--- config.mk ---
export PLATFORM = ihp-sg13g2
export DESIGN_NAME = service_display_arbiter
export DESIGN_NICKNAME = d
export VERILOG_FILES = /design/src/rtl/service_display_arbiter_pkg.sv /design/src/rtl/service_display_arbiter_digit_scan.sv /design/src/rtl/service_display_arbiter.sv
export SDC_FILE = /design/constraint.sdc
export NUM_CORES = 1
export LEC_CHECK = 0
export ABC_AREA = 0
export BUFFER_PORTS_ARGS = -buffer_cell sg13g2_buf_2
export CAP_MARGIN = 20
export CORE_UTILIZATION = 52
export DETAILED_ROUTE_END_ITERATION = 7
export MAX_ROUTING_LAYER = Metal4
export PLACE_DENSITY = 0.91
export SYNTH_ARGS = -nofsm -noshare
export SYNTH_HDL_FRONTEND = slang
export SYNTH_HIERARCHICAL = 1
export SYNTH_SLANG_ARGS = --single-unit
--- constraint.sdc ---
create_clock -name clk -period 1.55 [get_ports clk]
set_input_delay 0.0775 -clock clk [delete_from_list [all_inputs] [get_ports clk]]
set_output_delay 0.0775 -clock clk [all_outputs]
set_load 0.01 [all_outputs]
--- src/rtl/service_display_arbiter_pkg.sv ---
// Purpose: shared service encodings, FSM states and helpers for the display arbiter.
// Latency: n/a (declarations only).
// Backpressure: n/a.
package svc_pkg;

    // One-hot service codes; bit3 is service 1, bit0 is service 4.
    localparam logic [3:0] SVC1     = 4'b1000;
    localparam logic [3:0] SVC2     = 4'b0100;
    localparam logic [3:0] SVC3     = 4'b0010;
    localparam logic [3:0] SVC4     = 4'b0001;
    localparam logic [3:0] SVC_NONE = 4'b0000;

    typedef enum logic [1:0] {
        S_IDLE   = 2'd0,
        S_SETTLE = 2'd1,
        S_ACTIVE = 2'd2,
        S_DONE   = 2'd3
    } state_t;

    function automatic logic is_onehot4(input logic [3:0] v);
        return (v != 4'b0000) && ((v & (v - 4'd1)) == 4'b0000);
    endfunction

    // Bit position of a one-hot service code; 0 for anything else.
    function automatic logic [1:0] onehot_idx(input logic [3:0] v);
        case (v)
            SVC3:    return 2'd1;
            SVC2:    return 2'd2;
            SVC1:    return 2'd3;
            default: return 2'd0;
        endcase
    endfunction

endpackage

--- src/rtl/service_display_arbiter_digit_scan.sv ---
// Purpose: free-running digit-scan timebase with blink phase and slot->anode decode.
// Latency: slot/anode/blink_ph are direct decodes of registered counters (0 cycles).
// Backpressure: none; runs continuously in every arbiter state.
//
// Ports:
//   clk, reset  : clock and synchronous active-high reset
//   slot        : current digit slot 0..3 (0 = rightmost digit)
//   blink_ph    : blink phase, toggles every BLINK_DIV full scan rounds
//   wrap        : high on the last cycle of a scan round
//   slot_anode  : active-low anode pattern for the current slot
module digit_scan #(
    parameter int SCAN_DIV  = 16384,
    parameter int BLINK_DIV = 8
) (
    input  logic       clk,
    input  logic       reset,
    output logic [1:0] slot,
    output logic       blink_ph,
    output logic       wrap,
    output logic [3:0] slot_anode
);

    localparam int CW = $clog2(4 * SCAN_DIV);
    localparam int BW = (BLINK_DIV > 1) ? $clog2(BLINK_DIV) : 1;

    logic [CW-1:0] scan_cnt;
    logic [BW-1:0] round_cnt;

    // SCAN_DIV is a power of two, so the slot is simply the top two bits.
    assign slot       = scan_cnt[CW-1 -: 2];
    assign wrap       = (scan_cnt == CW'(4 * SCAN_DIV - 1));
    assign slot_anode = ~(4'b0001 << slot);

    always_ff @(posedge clk) begin
        if (reset) begin
            scan_cnt  <= '0;
            round_cnt <= '0;
            blink_ph  <= 1'b0;
        end else begin
            scan_cnt <= wrap ? '0 : scan_cnt + CW'(1);
            if (wrap) begin
                if (round_cnt == BW'(BLINK_DIV - 1)) begin
                    round_cnt <= '0;
                    blink_ph  <= ~blink_ph;
                end else begin
                    round_cnt <= round_cnt + BW'(1);
                end
            end
        end
    end

endmodule

--- src/rtl/service_display_arbiter.sv ---
// Purpose: grants one of four services the shared 7-seg display and push buttons.
// Latency: grant/svc_led/push_gnt registered with the FSM transition; anode/digit 1 cycle behind state.
// Backpressure: none; a grant is only issued after svc_sw is one-hot and stable.
//
// Ports:
//   clk, reset : clock and synchronous active-high reset
//   svc_sw     : service select switches (bit3 = svc1 .. bit0 = svc4)
//   finish     : per-service done indication, only the granted bit matters
//   push       : raw buttons {m,r,l,d,u}
//   disp_word  : 4 x 16-bit digit words, service bit i at [16*i +: 16]
//   edit_sel   : 4 x 4-bit one-hot edit-digit masks, same indexing
//   grant      : one-hot granted service, 0 when none
//   push_gnt   : push passed through only while a service is active
//   svc_led    : service LEDs, equal to grant while active
//   anode      : active-low digit enables
//   digit      : BCD nibble for the enabled digit
module service_display_arbiter
    import svc_pkg::*;
#(
    parameter int SCAN_DIV      = 16384,
    parameter int BLINK_DIV     = 8,
    parameter int SETTLE_CYCLES = 4
) (
    input  logic        clk,
    input  logic        reset,
    input  logic [3:0]  svc_sw,
    input  logic [3:0]  finish,
    input  logic [4:0]  push,
    input  logic [63:0] disp_word,
    input  logic [15:0] edit_sel,
    output logic [3:0]  grant,
    output logic [4:0]  push_gnt,
    output logic [3:0]  svc_led,
    output logic [3:0]  anode,
    output logic [3:0]  digit
);

    localparam int STW = (SETTLE_CYCLES > 1) ? $clog2(SETTLE_CYCLES) : 1;

    state_t         state;
    logic [3:0]     cand;
    logic [STW-1:0] settle_cnt;

    logic [1:0]     slot;
    logic           blink_ph;
    logic [3:0]     slot_anode;
    // The round-end strobe is available from the scanner but the arbiter
    // only needs the slot and blink phase.
    logic           scan_wrap_unused;

    digit_scan #(
        .SCAN_DIV  (SCAN_DIV),
        .BLINK_DIV (BLINK_DIV)
    ) u_digit_scan (
        .clk        (clk),
        .reset      (reset),
        .slot       (slot),
        .blink_ph   (blink_ph),
        .wrap       (scan_wrap_unused),
        .slot_anode (slot_anode)
    );

    // Arbiter FSM. grant, svc_led and push_gnt are written together with the
    // state so they change on the same edge as the transition.
    always_ff @(posedge clk) begin
        if (reset) begin
            state      <= S_IDLE;
            cand       <= SVC_NONE;
            settle_cnt <= '0;
            grant      <= SVC_NONE;
            svc_led    <= SVC_NONE;
            push_gnt   <= '0;
        end else begin
            case (state)
                S_IDLE: begin
                    grant    <= SVC_NONE;
                    svc_led  <= SVC_NONE;
                    push_gnt <= '0;
                    if (is_onehot4(svc_sw)) begin
                        state      <= S_SETTLE;
                        settle_cnt <= '0;
                        cand       <= svc_sw;
                    end
                end
                S_SETTLE: begin
                    if (svc_sw != cand) begin
                        state <= S_IDLE;
                    end else if (settle_cnt == STW'(SETTLE_CYCLES - 1)) begin
                        state    <= S_ACTIVE;
                        grant    <= cand;
                        svc_led  <= cand;
                        push_gnt <= push;
                    end else begin
                        settle_cnt <= settle_cnt + STW'(1);
                    end
                end
                S_ACTIVE: begin
                    // A switch change outranks a finish in the same cycle.
                    if (svc_sw != grant) begin
                        state    <= S_IDLE;
                        grant    <= SVC_NONE;
                        svc_led  <= SVC_NONE;
                        push_gnt <= '0;
                    end else if ((finish & grant) != 4'b0000) begin
                        state    <= S_DONE;
                        grant    <= SVC_NONE;
                        svc_led  <= SVC_NONE;
                        push_gnt <= '0;
                    end else begin
                        push_gnt <= push;
                    end
                end
                S_DONE: begin
                    // The finished service must be deselected before it can run again.
                    if (svc_sw != cand) begin
                        state <= S_IDLE;
                    end
                end
                default: begin
                    state    <= S_IDLE;
                    grant    <= SVC_NONE;
                    svc_led  <= SVC_NONE;
                    push_gnt <= '0;
                end
            endcase
        end
    end

    // {service index, slot} addresses both the edit mask bit and the nibble.
    logic [3:0] sel_idx;
    assign sel_idx = {onehot_idx(grant), slot};

    // anode and digit are registered together so they never disagree.
    always_ff @(posedge clk) begin
        if (reset) begin
            anode <= 4'b1111;
            digit <= 4'h0;
        end else if (state == S_ACTIVE) begin
            anode <= (edit_sel[sel_idx] && !blink_ph) ? 4'b1111 : slot_anode;
            digit <= disp_word[{sel_idx, 2'b00} +: 4];
        end else begin
            anode <= 4'b1111;
            digit <= 4'h0;
        end
    end

endmodule

==> flow_summary_export.csv, run 1 <==
group,metric,value,unit
timing,fin_skew,0.00867,ns
layout,final_core_util,0.689,
setup_path,path_class,"flop to flop",
pwr,peakVddDrop,4760,µV
setup_path,max_stage_delay,0.21,ns
cts,htree_levels,3,
status,status,"finished, final reports clean",
timing,relSlewSlack,0.861,
setup_path,cp.required,1.66,ns
timing,setup_slack,0.115,ns
routing,route.detailed.drc,0,
timing,drv_slew,0,
synthesis,synthCells,324,
routing,routed_wl,12100,µm
routing,drt_iter0_drc,223,
floorplanning,die_y,138,µm
flow_run,drv_cap,0,
cts,path_clk_slew,0.05,ns
floorplanning,coreArea,0.0100,mm²
timing,fanout_violations,0,
grt,track_usage,0.124,
timing,fin_crit_sh,0.926,
placed_design,place_area,0.00676,mm²
floorplanning,ios,116,
setup_path,start_kind,"flop",
layout,nets,590,
timing,finalHoldViolations,0,
routing,vias,2872,
cts,cts_buffers,9,
cts,clock_latency,0.23,ns
layout,drive_gt1_frac,0.274,
cts,cts.sinks,45,
grt,grt_pass1_vias,2976,
placed_design,numPortBuffers,115,
setup_path,cp_cell_sequence,"xor2_1 > nand2_2 > buf_2 > buf_8 > mux4_1 > o21ai_1 > a21oi_1",
placed_design,post-place-cells,483,
synthesis,syn-cell-area,0.00550,mm²
setup_path,cp_max_fo,6,
timing,min_period,1.44,ns
cts,cts-root-buf,"buf_4",
timing,worstMarginPinSlew,0.349,ns
cts,cts_tree,"built",
routing,antenna_left,0,
synthesis,postSynthAreaPerCell,17.0,µm²
timing,max_freq,697,MHz
floorplanning,rows,26,
min_path,hp-class,"input pin to flop",
pwr,powerDensity,331,mW/mm²
routing,via_per_inst,5.79,
timing,rsz0062_at_grt,"no",
setup_path,path_buf_inv,2,
floorplanning,die_w,138,µm
setup_path,end_kind,"flop",
synthesis,ys_warn_count,4,
setup_path,worst_ep_arrival_time,1.55,ns
grt,overflow,0,
placed_design,dpl.hpwl,10200,µm
pwr,pwr-share-comb,0.100,
timing,finalSetupViolCount,0,
cts,cts_buffer_depth,2,
floorplanning,tap_cells,0,
grt,grt_max_degree,9,
pwr,p_seq_frac,0.693,
pwr,p_sw_frac,0.160,
layout,syn_to_final_growth,25.7,%
pwr,p_sw,366,µW
routing,post_drt_wl_per_cell,24.4,µm
placed_design,post-place-ws,0.144,ns
grt,grt_antenna_before_repair,0,
floorplanning,start_util,0.548,
layout,fin_cells,496,
pwr,p_leak,235,nW
routing,dr.pass1.iters,4,
grt,grt_first_pass_wirelength,19500,µm
setup_path,slowest_stage,"dfrbpq_1",
pwr,clkPwrFrac,0.207,
placed_design,gp_congestion,0.750,
layout,design_area,0.00692,mm²
floorplanning,die-area,0.0190,mm²
setup_path,path_delay_family,"buffers and inverters",
timing,setup_tns,0,ns
layout,antenna-diode-count,0,
pwr,p_int,1.92,mW
cts,ctsHoldBuffers,0,
[placed cells by master, fill, tap and decap left out, drive strengths merged]
master / instances
buf: 150
nor2: 35
nand3: 9
nand4: 11
a21oi: 16
nor2b: 11
nor3: 6
o21ai: 25
xor2: 16
nor4: 2
xnor2: 7
or4: 1
a21o: 1
or3: 3
and4: 6
nand3b: 1
and3: 5
tiehi: 45
a22oi: 7
inv: 13
and2: 11
nand2b: 10
mux4: 13
mux2: 15
dfrbpq: 45
or2: 4
a221oi: 8
nand2: 20
[layer usage]
metal / track usage / wire length, µm / vias to the layer above / share of wire
Metal1: - / - / 1500 / -
Metal2: 0.239 / 6490 / 1290 / 0.54
Metal3: 0.130 / 5110 / 82 / 0.42
Metal4: 0 / 524 / 0 / 0.043
Metal5: - / 0 / - / 0
[cell type report]
type / count / area, µm²
Clock inverter: 3 / 16.3
Timing Repair Buffer: 141 / 1250
Tie cell: 45 / 327
Fill cell: 487 / 3130
Multi-Input combinational cell: 243 / 2930
Sequential cell: 45 / 2200
Clock buffer: 9 / 131
Inverter: 10 / 56.2
[worst paths after layout]
| path | start | end | slack, ns | depth (start not counted) |
|---|---|---|---|---|
| min reg2reg | u_digit_scan/scan_cnt[11]$_SDFF_PP0_ | u_digit_scan/scan_cnt[11]$_SDFF_PP0_ | 0.33 | 2 |
| max | svc_led[3]$_SDFFE_PP0P_ | digit[0]$_SDFF_PP0_ | 0.11 | 7 |
| min | push[4] | push_gnt[4]$_SDFFE_PP0P_ | 0.03 | 3 |
| max reg2reg | svc_led[3]$_SDFFE_PP0P_ | digit[0]$_SDFF_PP0_ | 0.11 | 7 |
[per-stage QoR]
stage	hold slack (ns)	total power, mW
after detailed placement	0.265	1.83
after floorplan	0.192	1.72
after global routing	0.0166	2.38
final	0.0294	2.29
after CTS	0.0175	2.30
after global placement	0.256	1.82
[sequential cells by signal (all words and copies together), names as in the netlist]
name	cells
anode	4
cand	4
digit	4
push_gnt	5
settle_cnt	2
state	2
svc_led	4
u_digit_scan/blink_ph	1
u_digit_scan/round_cnt	3
u_digit_scan/scan_cnt	16
[power by group through the flow]
stage	clock, mW	sequential [mW]	combinational [mW]
after floorplan	0	1.60	0.119
after global placement	0	1.61	0.217
after detailed placement	0	1.61	0.224
after CTS	0.488	1.59	0.226
after global routing	0.545	1.59	0.251
final	0.474	1.59	0.230
[worst min-delay path: stages]
cell and delay, ns:
buf_2 0.06, a22oi_1 0.05, nor2_1 0.03
[what timing repair did]
| item | in CTS | in global routing |
|---|---|---|
| endpoints found under the setup margin | 0 | 2 |
| gates resized for setup | 0 | 1 |
| setup buffers | 0 | 1 |
(Power assumes the default switching activity.)
==> run 2, diff against run 1 <==
==> constraint.sdc (replaced) <==
create_clock -name clk -period 1.55 [get_ports clk]
set_input_delay 0.155 -clock clk [delete_from_list [all_inputs] [get_ports clk]]
set_output_delay 0.155 -clock clk [all_outputs]
set_load 0.01 [all_outputs]
==> run 2 against run 1 <==
  * First-iteration DRC count increased by 25%
  * Critical path type unchanged
  * Maximum frequency increased by 0.52%
  * Design area increased by 0.68%
  * Register-to-register slack about the same
  * Sequential power about the same
  * Largest power group unchanged
  * Utilization increased by 0.47 points
  * Highest routed layer unchanged
  * Critical path depth increased by 2
  * Clock power about the same
==> flow_summary_export.csv, run 2 (same netlist as run 1, synthesis figures left out) <==
group,metric,value,unit
status,status,"finished, final reports clean",
layout,nets,596,
layout,design_area,0.00697,mm²
routing,dr.pass1.iters,4,
layout,final_cell_mix,"buf_2, dfrbpq_1, tiehi",
placed_design,place_area,0.00677,mm²
floorplanning,tap_cells,0,
layout,drive_gt1_frac,0.271,
layout,largest_register_ffs,16,
timing,fin_skew,0.00565,ns
cts,htree_levels,3,
layout,multi_input_area,0.00293,mm²
cts,cts_buffers,9,
setup_path,worst_ep_arrival_time,1.51,ns
routing,drt_iter0_drc,279,
timing,max_freq,700,MHz
cts,clock_latency,0.22,ns
setup_path,start_kind,"flop",
min_path,hp-class,"input pin to flop",
placed_design,numPortBuffers,115,
timing,drv_slew,0,
pwr,powerDensity,329,mW/mm²
setup_path,worst_r2r_endpoint,"digit[1]$_SDFF_PP0_",
routing,route.detailed.drc,0,
floorplanning,rows,26,
floorplanning,coreArea,0.0100,mm²
layout,largest_register,"u_digit_scan/scan_cnt",
cts,path_clk_slew,0.05,ns
setup_path,reg2reg_depth,9,
layout,regArea,0.00220,mm²
layout,final_core_util,0.693,
setup_path,path_class,"flop to flop",
timing,worstMarginPinSlew,0.319,ns
setup_path,cp_max_fo,8,
floorplanning,start_util,0.548,
cts,cts_buffer_depth,2,
routing,dr_wl_metal4,707,µm
cts,cts-root-buf,"buf_4",
grt,grt_antenna_before_repair,0,
layout,reg_top3,"u_digit_scan/scan_cnt x16, push_gnt x5",
flow_run,drv_cap,0,
floorplanning,die_y,138,µm
setup_path,cp-startpoint,"svc_led[1]$_SDFFE_PP0P_",
pwr,peakVddDrop,3440,µV
routing,dr_wl_metal3,5310,µm
setup_path,r2r_start,"svc_led[1]$_SDFFE_PP0P_",
timing,fanout_violations,0,
timing,relSlewSlack,0.873,
placed_design,gp_congestion,0.753,
layout,layout_commonest_cell,"buf_2",
cts,cts_tree,"built",
grt,track_usage,0.127,
routing,via_per_inst,5.88,
setup_path,end_kind,"flop",
placed_design,dpl.hpwl,10400,µm
placed_design,post-place-cells,484,
timing,setup_slack,0.122,ns
setup_path,critPathCapture,"digit[1]$_SDFF_PP0_",
timing,finalHoldViolations,0,
setup_path,cp.required,1.64,ns
timing,finalSetupViolCount,0,
layout,fillers,482,
grt,grt_pass1_vias,2999,
routing,metal2Wirelength,6780,µm
layout,fin_cells,502,
pwr,p_leak,233,nW
setup_path,r2r_slack,0.12,ns
cts,cts.sinks,45,
routing,topRoutingLayerUsed,"Metal4",
placed_design,post-place-ws,0.121,ns
timing,min_period,1.43,ns
routing,vias,2954,
timing,fin_crit_sh,0.921,
grt,grt_first_pass_wirelength,19800,µm
floorplanning,die_w,138,µm
floorplanning,die-area,0.0190,mm²
routing,antenna_left,0,
routing,routed_wl,12800,µm
floorplanning,ios,116,
timing,setup_tns,0,ns
layout,syn_to_final_growth,26.6,%
layout,antenna-diode-count,0,
routing,post_drt_wl_per_cell,25.5,µm
grt,grt_max_degree,9,
grt,overflow,0,
## run 2: worst min-delay path by stage
stage / startpoint / end / slack (ns) / depth (start not counted)
final: push[4] / push_gnt[4]$_SDFFE_PP0P_ / 0.11 / 3
after global routing: push[2] / push_gnt[2]$_SDFFE_PP0P_ / 0.09 / 3
after CTS: push[4] / push_gnt[4]$_SDFFE_PP0P_ / 0.1 / 3
after detailed placement: push_gnt[0]$_SDFFE_PP0P_ / push_gnt[0]$_SDFFE_PP0P_ / 0.32 / 2
after global placement: push_gnt[3]$_SDFFE_PP0P_ / push_gnt[3]$_SDFFE_PP0P_ / 0.31 / 2
after floorplan: push[0] / push_gnt[0]$_SDFFE_PP0P_ / 0.27 / 2
## run 2: final cells by class
class	instances	area share
sequential	45	0.316
multi-input combinational	243	0.421
tie	45	0.0469
timing repair buffer	147	0.187
clock buffer	9	0.0188
inverter	10	0.00807
clock inverter	3	0.00234
## run 2: power breakdown
part,total [mW],switching [mW],internal [mW]
logic,0.235,0.103,0.132
registers,1.59,0.0114,1.57
clock network,0.474,0.254,0.219
total,2.29,0.369,1.93
## run 2: worst max-delay path, cell delays in order (launching register included)
cell	delay, ns
dfrbpq_1	0.19
buf_1	0.14
nor2_1	0.18
nand2_1	0.12
buf_4	0.13
buf_1	0.13
mux4_1	0.14
mux2_1	0.11
nand2_1	0.06
a21oi_1	0.11
## run 2: repair_timing
action                     4_1_cts  5_1_grt
setup endpoints to repair        0        6
resized for setup                0        1
hold buffers                     0        0
setup buffers                    0        6
## run 2: metrics by stage
| step | power, mW | hold slack, ns |
|---|---|---|
| final | 2.29 | 0.113 |
| after global routing | 2.37 | 0.0912 |
| after CTS | 2.31 | 0.0957 |
| after detailed placement | 1.83 | 0.319 |
| after global placement | 1.82 | 0.306 |
| after floorplan | 1.72 | 0.269 |
## run 2: layer usage
metal	up-vias	track usage
Metal1	1513	-
Metal2	1345	0.249
Metal3	96	0.129
Metal4	0	0.000971
Metal5	-	-
==> run 3, diff against run 2 <==
- BUFFER_PORTS_ARGS: -buffer_cell sg13g2_buf_2 -> -buffer_cell sg13g2_buf_4
==> run 3 against run 2 <==
  * Sequential power hardly changed
  * Sequential share of layout area down 2.6 points
  * Register-to-register slack about the same
  * Non-clock buffer count fell by 2
  * Largest cell class unchanged
  * Clock power decreased by 0.8%
  * Critical path type unchanged
  * Utilization up 6.1 points
  * Design area is 8.8% higher
==> flow_summary_export.csv, run 3 (same netlist as run 1, synthesis figures left out) <==
group,metric,value,unit
layout,reg_top3,"u_digit_scan/scan_cnt x16, push_gnt x5",
pwr,p_leak,208,nW
setup_path,start_kind,"flop",
floorplanning,tap_cells,0,
layout,design_area,0.00758,mm²
grt,overflow,0,
placed_design,gp_congestion,0.762,
placed_design,numPortBuffers,115,
setup_path,worst_ep_arrival_time,1.55,ns
pwr,powerDensity,309,mW/mm²
cts,ctsHoldBuffers,0,
setup_path,max_stage_delay,0.27,ns
pwr,p_sw_frac,0.155,
routing,route.detailed.drc,0,
pwr,peakVddDrop,3370,µV
routing,antenna_left,0,
routing,drt_iter0_drc,214,
setup_path,end_kind,"flop",
floorplanning,coreArea,0.0100,mm²
routing,post_drt_wl_per_cell,26.5,µm
floorplanning,die_w,138,µm
grt,track_usage,0.132,
setup_path,cp.required,1.66,ns
timing,fin_hold_ws,0.0811,ns
timing,finalSetupViolCount,0,
routing,vias,2922,
layout,syn_to_final_growth,37.7,%
routing,dr_wl_metal3,5540,µm
layout,antenna-diode-count,0,
routing,dr.pass1.iters,4,
grt,grt_antenna_before_repair,0,
floorplanning,ios,116,
pwr,pwr-share-comb,0.122,
cts,cts.sinks,45,
floorplanning,die_y,138,µm
routing,dr_wl_metal4,753,µm
timing,drv_slew,0,
routing,metal2Wirelength,6960,µm
timing,fin_crit_sh,0.930,
timing,fanout_violations,0,
min_path,hp-class,"input pin to flop",
placed_design,dpl.hpwl,11000,µm
pwr,p_seq_frac,0.678,
pwr,p_sw,364,µW
setup_path,path_delay_family,"compound AO/OA/AOI/OAI gates",
routing,routed_wl,13300,µm
grt,grt_max_degree,9,
grt,grt_first_pass_wirelength,20500,µm
pwr,p_int,1.98,mW
setup_path,reg2reg_depth,6,
setup_path,slowest_stage,"dfrbpq_1",
routing,via_per_inst,5.84,
setup_path,path_buf_inv,0,
layout,drive_gt1_frac,0.272,
floorplanning,start_util,0.548,
setup_path,path_class,"flop to flop",
setup_path,cp_max_fo,7,
timing,fin_skew,0.00549,ns
timing,min_period,1.44,ns
layout,largest_register,"u_digit_scan/scan_cnt",
setup_path,cp.depth,6,
cts,cts_tree,"built",
pwr,clkPwrFrac,0.201,
status,status,"finished, final reports clean",
floorplanning,die-area,0.0190,mm²
layout,final_core_util,0.754,
timing,relSlewSlack,0.854,
layout,final_cell_mix,"buf_4, dfrbpq_1, tiehi",
layout,layout_commonest_cell,"buf_4",
cts,cts-root-buf,"buf_4",
cts,htree_levels,3,
layout,nets,594,
timing,worstMarginPinSlew,0.365,ns
cts,cts_buffer_depth,2,
setup_path,cp_cell_sequence,"xor2_1 > and2_2 > mux4_1 > a221oi_1 > o21ai_1 > nand2b_1",
timing,finalHoldViolations,0,
layout,largest_register_ffs,16,
placed_design,place_area,0.00739,mm²
grt,grt_pass1_vias,2969,
cts,clock_latency,0.23,ns
routing,topRoutingLayerUsed,"Metal4",
cts,path_clk_slew,0.05,ns
flow_run,drv_cap,0,
min_path,min_path_cells,2,
timing,max_freq,694,MHz
floorplanning,rows,26,
cts,cts_buffers,9,
[run 3: cell types whose count changed in the layout (fill, tap and decap cells not counted), sizes merged]
cell / change
buf: -2
[run 3: power by group through the flow]
stage	sequential [mW]	clock (mW)	combinational, mW
6_report	1.59	0.470	0.285
2_1_floorplan	1.60	0	0.119
4_1_cts	1.59	0.495	0.281
3_5_place_dp	1.61	0	0.278
5_1_grt	1.59	0.532	0.307
3_3_place_gp	1.61	0	0.270
[run 3: what timing repair did]
action / 4_1_cts / 5_1_grt
endpoints found under the setup margin: 0 / 7
setup buffers: 0 / 6
resized for setup: 0 / 1
endpoints found under the hold margin: 0 / 0
[run 3: path summary, 6_finish.rpt]
| path | from | endpoint | slack [ns] |
|---|---|---|---|
| worst max-delay path | svc_led[1]$_SDFFE_PP0P_ | anode[3]$_SDFF_PP1_ | 0.11 |
| worst min-delay path | reset | u_digit_scan/scan_cnt[9]$_SDFF_PP0_ | 0.08 |
| worst max register to register | svc_led[1]$_SDFFE_PP0P_ | anode[3]$_SDFF_PP1_ | 0.11 |
| worst min register to register | u_digit_scan/scan_cnt[0]$_SDFF_PP0_ | u_digit_scan/scan_cnt[0]$_SDFF_PP0_ | 0.33 |
[run 3: metrics by stage]
step	worst slack, ns	power (mW)	TNS [ns]	cells
after floorplan	0.247	1.72	0	367
after global placement	0.162	1.88	0	482
after detailed placement	0.0897	1.89	0	482
after CTS	0.0613	2.36	0	494
after global routing	-0.00154	2.43	-0.00154	500
final	0.109	2.34	0	500
[run 3: area by class of cell]
type	instances	area [µm²]
clock buffer	9	131
fill	449	2470
timing repair buffer	145	1910
sequential	45	2200
multi-input combinational	243	2930
tie	45	327
clock inverter	3	16.3
inverter	10	56.2
[run 3: routing by layer]
| metal | vias up | track usage |
|---|---|---|
| Metal1 | 1510 | - |
| Metal2 | 1307 | 0.258 |
| Metal3 | 105 | 0.134 |
| Metal4 | 0 | 0.00316 |
| Metal5 | - | - |
